### src/rtl/pixel_pool_block.sv
// RGB565 pixel stream -> 8-bit greyscale -> POOL x POOL box average.
// Each finished tile is emitted with its row-major address into the NN input memory.
module pixel_pool_block #(
  parameter int IMG_W  = 224,
  parameter int IMG_H  = 224,
  parameter int POOL   = 8,
  parameter int ADDR_W = 10
) (
  input  logic              clk,
  input  logic              rst_n,
  input  logic              frame_start,
  input  logic              frame_end,
  input  logic              pixel_valid,
  input  logic [15:0]       pixel_data,
  output logic              out_valid,
  output logic [7:0]        out_data,
  output logic [ADDR_W-1:0] out_addr,
  output logic              frame_ready,
  output logic              frame_error,
  output logic              busy
);

  localparam int OUT_W = IMG_W / POOL;
  localparam int SH    = $clog2(POOL);
  localparam int ACC_W = 8 + 2 * SH;
  localparam int XW    = $clog2(IMG_W);
  localparam int YW    = $clog2(IMG_H + 1);
  localparam int CW    = (OUT_W > 1) ? $clog2(OUT_W) : 1;

  localparam logic [XW-1:0] X_LAST = XW'(IMG_W - 1);
  localparam logic [YW-1:0] Y_LAST = YW'(IMG_H - 1);
  localparam logic [YW-1:0] Y_END  = YW'(IMG_H);

  typedef enum logic [1:0] {IDLE, ACTIVE, DONE} state_e;

  state_e state_q, state_d;
  logic [XW-1:0] x_q, x_d, x_base;
  logic [YW-1:0] y_q, y_d, y_base;
  logic          flush, accept, c_done, final_in;
  logic          frame_error_q, frame_error_d;
  logic          frame_ready_q, frame_ready_d;

  // Stage A: sampled pixel plus its tile bookkeeping
  logic              a_valid_q, a_valid_d;
  logic [15:0]       a_data_q, a_data_d;
  logic [CW-1:0]     a_col_q, a_col_d;
  logic              a_last_q, a_last_d;
  logic              a_flast_q, a_flast_d;
  logic [ADDR_W-1:0] a_addr_q, a_addr_d;

  // Stage B: greyscale value
  logic              b_valid_q, b_valid_d;
  logic [7:0]        b_gray_q, b_gray_d;
  logic [CW-1:0]     b_col_q, b_col_d;
  logic              b_last_q, b_last_d;
  logic              b_flast_q, b_flast_d;
  logic [ADDR_W-1:0] b_addr_q, b_addr_d;

  // Stage C: column accumulators and tile output
  logic [ACC_W-1:0]  acc_q [OUT_W];
  logic [ACC_W-1:0]  acc_d [OUT_W];
  logic [ACC_W-1:0]  acc_sum;
  logic              out_valid_q, out_valid_d;
  logic [7:0]        out_data_q, out_data_d;
  logic [ADDR_W-1:0] out_addr_q, out_addr_d;

  logic [7:0]  r8, g8, b8;
  logic [15:0] gray_sum;

  // NOTE: every signal driven here gets a default first, so no path can leave it
  // unassigned and synthesis never infers a latch.
  always_comb begin
    state_d       = state_q;
    flush         = 1'b0;
    frame_error_d = 1'b0;
    frame_ready_d = 1'b0;
    c_done        = b_valid_q && b_flast_q;
    final_in      = pixel_valid && (x_q == X_LAST) && (y_q == Y_LAST);
    unique case (state_q)
      IDLE: begin
        if (frame_start) begin
          state_d = ACTIVE;
          flush   = 1'b1;
        end
      end
      ACTIVE: begin
        if (frame_start) begin
          flush         = 1'b1;
          frame_error_d = 1'b1;
        end else if (c_done) begin
          state_d = DONE;
        end else if (frame_end && (y_q != Y_END) && !final_in) begin
          // Final pixel not yet taken: the frame is short, so abandon it
          state_d       = IDLE;
          flush         = 1'b1;
          frame_error_d = 1'b1;
        end
      end
      DONE: begin
        frame_ready_d = 1'b1;
        state_d       = IDLE;
        if (frame_start) begin
          state_d = ACTIVE;
          flush   = 1'b1;
        end
      end
      default: state_d = IDLE;
    endcase
  end

  always_comb begin
    x_base = flush ? '0 : x_q;
    y_base = flush ? '0 : y_q;
    accept = pixel_valid && (state_d == ACTIVE) && (y_base != Y_END);
    x_d    = x_base;
    y_d    = y_base;
    if (accept) begin
      if (x_base == X_LAST) begin
        x_d = '0;
        y_d = y_base + 1'b1;
      end else begin
        x_d = x_base + 1'b1;
      end
    end

    a_valid_d = accept;
    a_data_d  = pixel_data;
    a_col_d   = CW'(x_base >> SH);
    a_last_d  = (&x_base[SH-1:0]) && (&y_base[SH-1:0]);
    a_flast_d = (x_base == X_LAST) && (y_base == Y_LAST);
    a_addr_d  = ADDR_W'(y_base >> SH) * ADDR_W'(OUT_W) + ADDR_W'(x_base >> SH);
  end

  always_comb begin
    r8        = {a_data_q[15:11], a_data_q[15:13]};
    g8        = {a_data_q[10:5],  a_data_q[10:9]};
    b8        = {a_data_q[4:0],   a_data_q[4:2]};
    gray_sum  = 16'd77 * 16'(r8) + 16'd150 * 16'(g8) + 16'd29 * 16'(b8);
    b_valid_d = a_valid_q && !flush;
    b_gray_d  = 8'(gray_sum >> 8);
    b_col_d   = a_col_q;
    b_last_d  = a_last_q;
    b_flast_d = a_flast_q;
    b_addr_d  = a_addr_q;
  end

  always_comb begin
    acc_d       = acc_q;
    acc_sum     = acc_q[b_col_q] + ACC_W'(b_gray_q);
    out_valid_d = 1'b0;
    out_data_d  = out_data_q;
    out_addr_d  = out_addr_q;
    if (flush) begin
      acc_d = '{default: '0};
    end else if (b_valid_q) begin
      if (b_last_q) begin
        acc_d[b_col_q] = '0;
        out_valid_d    = 1'b1;
        out_data_d     = acc_sum[ACC_W-1:2*SH];
        out_addr_d     = b_addr_q;
      end else begin
        acc_d[b_col_q] = acc_sum;
      end
    end
  end

  // NOTE: state is updated with non-blocking assignments so every flop samples the
  // pre-edge value of its neighbours, independent of statement order.
  always_ff @(posedge clk or negedge rst_n) begin
    if (!rst_n) begin
      state_q       <= IDLE;
      x_q           <= '0;
      y_q           <= '0;
      frame_error_q <= 1'b0;
      frame_ready_q <= 1'b0;
      a_valid_q     <= 1'b0;
      a_data_q      <= '0;
      a_col_q       <= '0;
      a_last_q      <= 1'b0;
      a_flast_q     <= 1'b0;
      a_addr_q      <= '0;
      b_valid_q     <= 1'b0;
      b_gray_q      <= '0;
      b_col_q       <= '0;
      b_last_q      <= 1'b0;
      b_flast_q     <= 1'b0;
      b_addr_q      <= '0;
      // NOTE: the accumulator array is flop-based and small, so it is reset here;
      // a partial frame must never leak into the next one.
      acc_q         <= '{default: '0};
      out_valid_q   <= 1'b0;
      out_data_q    <= '0;
      out_addr_q    <= '0;
    end else begin
      state_q       <= state_d;
      x_q           <= x_d;
      y_q           <= y_d;
      frame_error_q <= frame_error_d;
      frame_ready_q <= frame_ready_d;
      a_valid_q     <= a_valid_d;
      a_data_q      <= a_data_d;
      a_col_q       <= a_col_d;
      a_last_q      <= a_last_d;
      a_flast_q     <= a_flast_d;
      a_addr_q      <= a_addr_d;
      b_valid_q     <= b_valid_d;
      b_gray_q      <= b_gray_d;
      b_col_q       <= b_col_d;
      b_last_q      <= b_last_d;
      b_flast_q     <= b_flast_d;
      b_addr_q      <= b_addr_d;
      acc_q         <= acc_d;
      out_valid_q   <= out_valid_d;
      out_data_q    <= out_data_d;
      out_addr_q    <= out_addr_d;
    end
  end

  // DONE is held for the final beat's cycle so busy drops together with frame_ready
  assign busy        = (state_q != IDLE);
  assign out_valid   = out_valid_q;
  assign out_data    = out_data_q;
  assign out_addr    = out_addr_q;
  assign frame_ready = frame_ready_q;
  assign frame_error = frame_error_q;

endmodule
### config.mk
export PLATFORM = asap7
export DESIGN_NAME = pixel_pool_block
export DESIGN_NICKNAME = d
export VERILOG_FILES = /design/src/rtl/pixel_pool_block.sv
export SDC_FILE = /design/constraint.sdc
export NUM_CORES = 2
export LEC_CHECK = 0
export ABC_CLOCK_PERIOD_IN_PS = 1010
export BUFFER_PORTS_ARGS = -buffer_cell BUFx2_ASAP7_75t_R
export CAP_MARGIN = 20
export CORE_UTILIZATION = 45
export CORNER = BC
export DETAILED_ROUTE_END_ITERATION = 10
export HOLD_SLACK_MARGIN = 8.0
export PLACE_DENSITY = 0.72
export SKIP_CTS_REPAIR_TIMING = 1
export SKIP_LAST_GASP = 1
export SLEW_MARGIN = 20
export SYNTH_ARGS = -nofsm -noshare
export SYNTH_HDL_FRONTEND = slang
export SYNTH_SLANG_ARGS = --single-unit
export TNS_END_PERCENT = 50
### constraint.sdc
# times in ps, capacitances in fF
create_clock -name clk -period 1010 [get_ports clk]
set_clock_uncertainty 5 [all_clocks]
set_input_delay 202 -clock clk [delete_from_list [all_inputs] [get_ports clk]]
set_output_delay 202 -clock clk [all_outputs]
set_load 1 [all_outputs]
Yosys cells after proc, flatten, opt, wreduce, memory -nomap -nowiden
Cells that the tools add are included.
Storage, ports and cells
  register bits after elaboration: 491
  input bits: 21
  output and inout port bits: 22
  word-level logic and storage cells: 124
Cells by class
  $add $sub $neg: 6
  multipliers: 4
  $lt $le $gt $ge: 2
  eq/ne operators: 9
  muxes and demuxes: 31
  bitwise operators: 4
  reduce and logical (&&, ||, !) cells: 20
Operator list (count)
  392-bit two-way mux: 3
  392-bit AND: 1
  392-bit bitwise mux: 1
  392-bit inverter: 1
  14-bit binary-select mux with 5-bit select: 1
  14-bit demux with 5-bit select: 1
  8-bit two-way mux: 6
  14-bit two-way mux: 3
  8-bit == test, second input constant: 4
  7-bit by 8-bit multiplier with 15-bit output, first input constant: 2
  15-bit by 16-bit adder with 16-bit output: 1
  16-bit by 13-bit adder with 16-bit output: 1
  8-bit by 1-bit adder with 8-bit output, second input constant: 2
  8-bit inequality test, second input constant: 2
  14-bit by 8-bit adder with 14-bit output: 1
  5-bit by 8-bit multiplier with 13-bit output, first input constant: 1
  1-bit logical AND: 11
  10-bit by 5-bit adder with 10-bit output: 1
  1-bit two-way mux: 10
  3-bit AND reduction: 3
  5-bit by 3-bit multiplier with 8-bit output, second input constant: 1
  2-bit two-way mux: 4
  6-bit >= comparator, second input constant: 1
  6-bit by 1-bit less-than comparator with 1-bit output, second input constant: 1
  other kinds (10): 13

Longest topological paths before layout
  word-level depth: 13
  depth in mapped cells: 29
  mapped depth without buffers: 27

Worst setup path after synthesis
Ideal clock, no wire load.
  kind: reg-to-reg
  start point: register a_data_q[7]
  end point: register b_gray_q[6]
  setup time: 14.7 ps
  arrival time: 735.2 ps
  setup slack: 255.1 ps
  cell stages (with the launch flop): 27
  buffers on the path: 2
  cell sequence: DFFASRHQNx1 > BUFx2 > BUFx2 > INVx1 > FAx1 > FAx1 > FAx1 > INVx1 > FAx1 > INVx1 > FAx1 > XOR2x2 > FAx1 > INVx1 > FAx1 > OA222x2 > AOI21x1 > FAx1 > INVx1 > FAx1 > MAJx2 > MAJx2 > OA21x2 > OA21x2 > OA22x2 > XNOR2x2 > XNOR2x2
Between the ends
  word-level cells in the longest chain between the ends: 3
Ends and longest elaborated chain
  start, declared: line 45  | logic [15:0] a_data_q, a_data_d;
  start signal, assigned: line 201  | a_data_q <= a_data_d;
  7-bit by 8-bit multiplier with 15-bit output: line 138  | gray_sum = 16'd77 * 16'(r8) + 16'd150 * 16'(g8) + 16'd29 * 16'(b8);
  15-bit by 16-bit adder with 16-bit output: line 138
  16-bit by 13-bit adder with 16-bit output: line 138
  named net gray_sum[14]: line 68  | logic [15:0] gray_sum;
  end signal, assigned: line 207  | b_gray_q <= b_gray_d;
  end, declared: line 53  | logic [7:0] b_gray_q, b_gray_d;
The timed path passes the listed nets, and every way through them passes these cells.
A chain may end at the register's enable or synchronous reset.

Final worst setup path
  start point: register a_data_q[10]
  end point: register b_gray_q[6]
Same word-level chain as after synthesis.

==> results.md <==
- Compound-cell area share of the yosys netlist: 0.2205
- Post-synthesis xor/xnor area fraction: 0.03545
- Endpoints failing setup: 0
- DRC Markers: 0
- Synthesized cell area: 412.1 µm²
- ANT nets after route: 0
- Layout Utilization: 0.4869
- Worst vdd ir: approximately 0.0043 V
- I/O pins: between 40 and 50
- CP startpoint kind: register
- Number of global-route vias before repair: between 20000 and 25000
- Asr flop ratio synth: 1.000
- Most used cell, CP: FAx1
- RSZ-0062 raised after global routing: false
- Chip Height: between 30 and 40 µm
- Post-layout min period: between 800 and 900 ps
- Setup CP Type: reg -> reg
- Most frequent cells in the layout: DFFASRHQNx1, TIEHIx1, OA211x2
- Routed WL: approximately 9500 µm
- Inserted Clock Buffers: 26
- Slew @ Worst Pin: roughly 270 ps
- Die X: 32.26 µm
- Largest net degree at the start of global routing: about 170
- Worst-path cell chain: NOR2x1, FAx1, FAx1, FAx1, INVx1, FAx1, INVx1, FAx1, XOR2x2, FAx1, INVx1, FAx1, OA222x2, AOI21x1, FAx1, INVx1, FAx1, MAJx2, MAJx2, OA21x2, OA21x2, OA22x2, XNOR2x2, XNOR2x2
- Vias: roughly 29000
- WL per Instance: about 2.8 µm
- Initial Util: 0.4555
- H-tree Lvls: 1
- Final slew viol count: 0
- CP required: 1067 ps
- CP max-delay cell: DFFASRHQNx1
- Crit-path max FO: 17
- Max-cap violations: 0
- Distinct cells, synth: 37
- Simple-Gate Fraction of Synth Area: 0.1850
- Final hold violations: 0
- Largest family of logic cells by synthesized area: compound AO/OA/AOI/OAI gates
- Post-synthesis adder-cell area fraction: 0.03952
- Power Dens Cells: 3853 mW/mm²
- Nets: approximately 3200
- Clk slew on worst S/H paths: about 16 ps
- Fin Setup TNS: 0 ps
- Placed insts: 3407
- Leak pwr: between 200 and 250 nW
- Gate Count Post-Synth: around 2800
- First-pass GRT wire length: around 14000 µm
- Ant diodes: 0
- Outcome: complete, no violations
- Fmax: approximately 1200 MHz
- Core area: approximately 900 µm²
- Clock Sinks: approximately 490
- Ys Warns: 1
- PortBufs: 42
- Area grow syn2layout: 6.888%
- Post-synth top flop: DFFASRHQNx1
- Fin crit share: 0.7970
- Rel. slew slack: 0.1654
- Worst slack, placed: slightly above 200 ps
- Total GRT Usage: 0.1078
- Longest Clk Path Bufs: 3
- Crit path DAT: 861 ps
- Row cnt: approximately 110
- Post-route insts no fill: around 3500
- DR iter-0 viols: 1086
- Critical Path End Type: register
- Design Power: ~1.7 mW
- Final GP Congestion: slightly below 0.6
- Overflow after GRT: 0
- Vias/cell: approximately 8.3
- Yosys reg bits: ~500
- Slack of the critical path: approximately 200 ps
- Syn Area/Cell: 0.1455 µm²
- Hold Path Class: reg -> reg
- Clock root buffer: BUFx8
- TritonRoute pass-1 iters: 5
- Hpwl dp: a little under 6000 µm
- Die area: about 0.0010 mm²
- Share of layout cells above drive strength 1: 0.3108
- CTS tree: done
- Seq/Total Area, Yosys: 0.4480
- CP peak stage delay: a little under 100 ps
- Clock Latency Late Sink: about 80 ps
-- worst max-delay path, delay by kind of cell, from the launching register on --
family / cells / cell delay (ps)
flip-flops: 1 / 96
AO/OA/AOI/OAI: 5 / 100
XOR/XNOR: 3 / 77
buffers and inverters: 4 / 61
adder cells (fa/ha/maj): 11 / 412
AND/OR/NAND/NOR: 1 / 33
-- flip-flops by register name, summed over array words and instances (netlist names), 2 cells and up --
signal    count
a_addr_q     10
a_col_q       3
a_data_q     16
acc_q       392
b_addr_q     10
b_col_q       3
b_gray_q      8
out_addr     10
out_data      8
state_q       2
x_q           8
y_q           8
-- cells in the mapped netlist (18+ instances only) --
master | n | share of area
AND2x2 | 117 | 0.025
AND3x1 | 56 | 0.012
AO21x1 | 146 | 0.031
BUFx2 | 249 | 0.044
DFFASRHQNx1 | 487 | 0.45
FAx1 | 65 | 0.032
INVx1 | 246 | 0.026
MAJx2 | 23 | 0.0073
NAND2x1 | 380 | 0.081
NOR2x1 | 122 | 0.026
OA211x2 | 448 | 0.13
OA21x2 | 97 | 0.024
OA22x2 | 25 | 0.0088
OAI21x1 | 18 | 0.0051
OAI22x1 | 29 | 0.010
OR2x2 | 63 | 0.013
OR3x1 | 92 | 0.020
XNOR2x2 | 58 | 0.023
XOR2x2 | 32 | 0.012
-- power by group --
| part | leakage, nW | internal [mW] | switching (mW) |
|---|---|---|---|
| registers | 49.3 | 0.436 | 0.0161 |
| logic | 170 | 0.313 | 0.393 |
| clock network | 10.2 | 0.275 | 0.264 |
| total | 229 | 1.02 | 0.673 |
-- final timing paths --
check | from | end | slack (ps) | cells after the start
setup / recovery | a_data_q[10] | b_gray_q[6] | 205 | 24
hold reg to reg | a_flast_q | b_flast_q | 22 | 1
min in group asynchronous | rst_n | y_q[5] | 113 | 1
hold / removal | a_flast_q | b_flast_q | 22 | 1
setup reg to reg | a_data_q[10] | b_gray_q[6] | 205 | 24
max in group asynchronous | rst_n | acc_q[283] | 648 | 4
-- per-stage QoR --
| stage | cell area, µm² | hold slack, ps |
|---|---|---|
| after floorplan | 433.4 | 25.83 |
| after global placement | 428.6 | 25.86 |
| after detailed placement | 428.6 | 26.05 |
| after CTS | 439.5 | 24.26 |
| after global routing | 440.5 | 23.09 |
| final | 440.5 | 21.88 |
-- metal layers --
| layer | wire [µm] | global-route usage | up-vias |
|---|---|---|---|
| M3 | 4756 | 0.2214 | 2512 |
| M2 | 3248 | 0.2749 | 16316 |
| M1 | - | - | 9653 |
| M7 | 0 | 0 | - |
| M5 | 131 | 0.01032 | 2 |
| M6 | 2 | 0 | 0 |
| M4 | 1386 | 0.02050 | 132 |
-- layout make-up --
cell class / count / area [µm²]
inverter: 246 / 10.76
tap: 278 / 8.106
fill: 4428 / 464.2
multi-input combinational: 1843 / 198.1
clock inverter: 9 / 1.239
timing repair buffer: 69 / 6.634
clock buffer: 38 / 9.710
tie: 487 / 21.30
sequential: 487 / 184.6
-- kinds of logic (layout without fill, tap and decap cells) --
family                     count (synthesis)  count (layout)
and+or+nand+nor                          863             863
buffers and inverters                    501             362
AOI/OAI and AO/OA                        801             801
xor gates and xnor gates                  91              91
DFF                                      487             487
other                                      1             487
adders and majority gates                 88              88
Note: power is estimated with default switching activity, not from simulation.
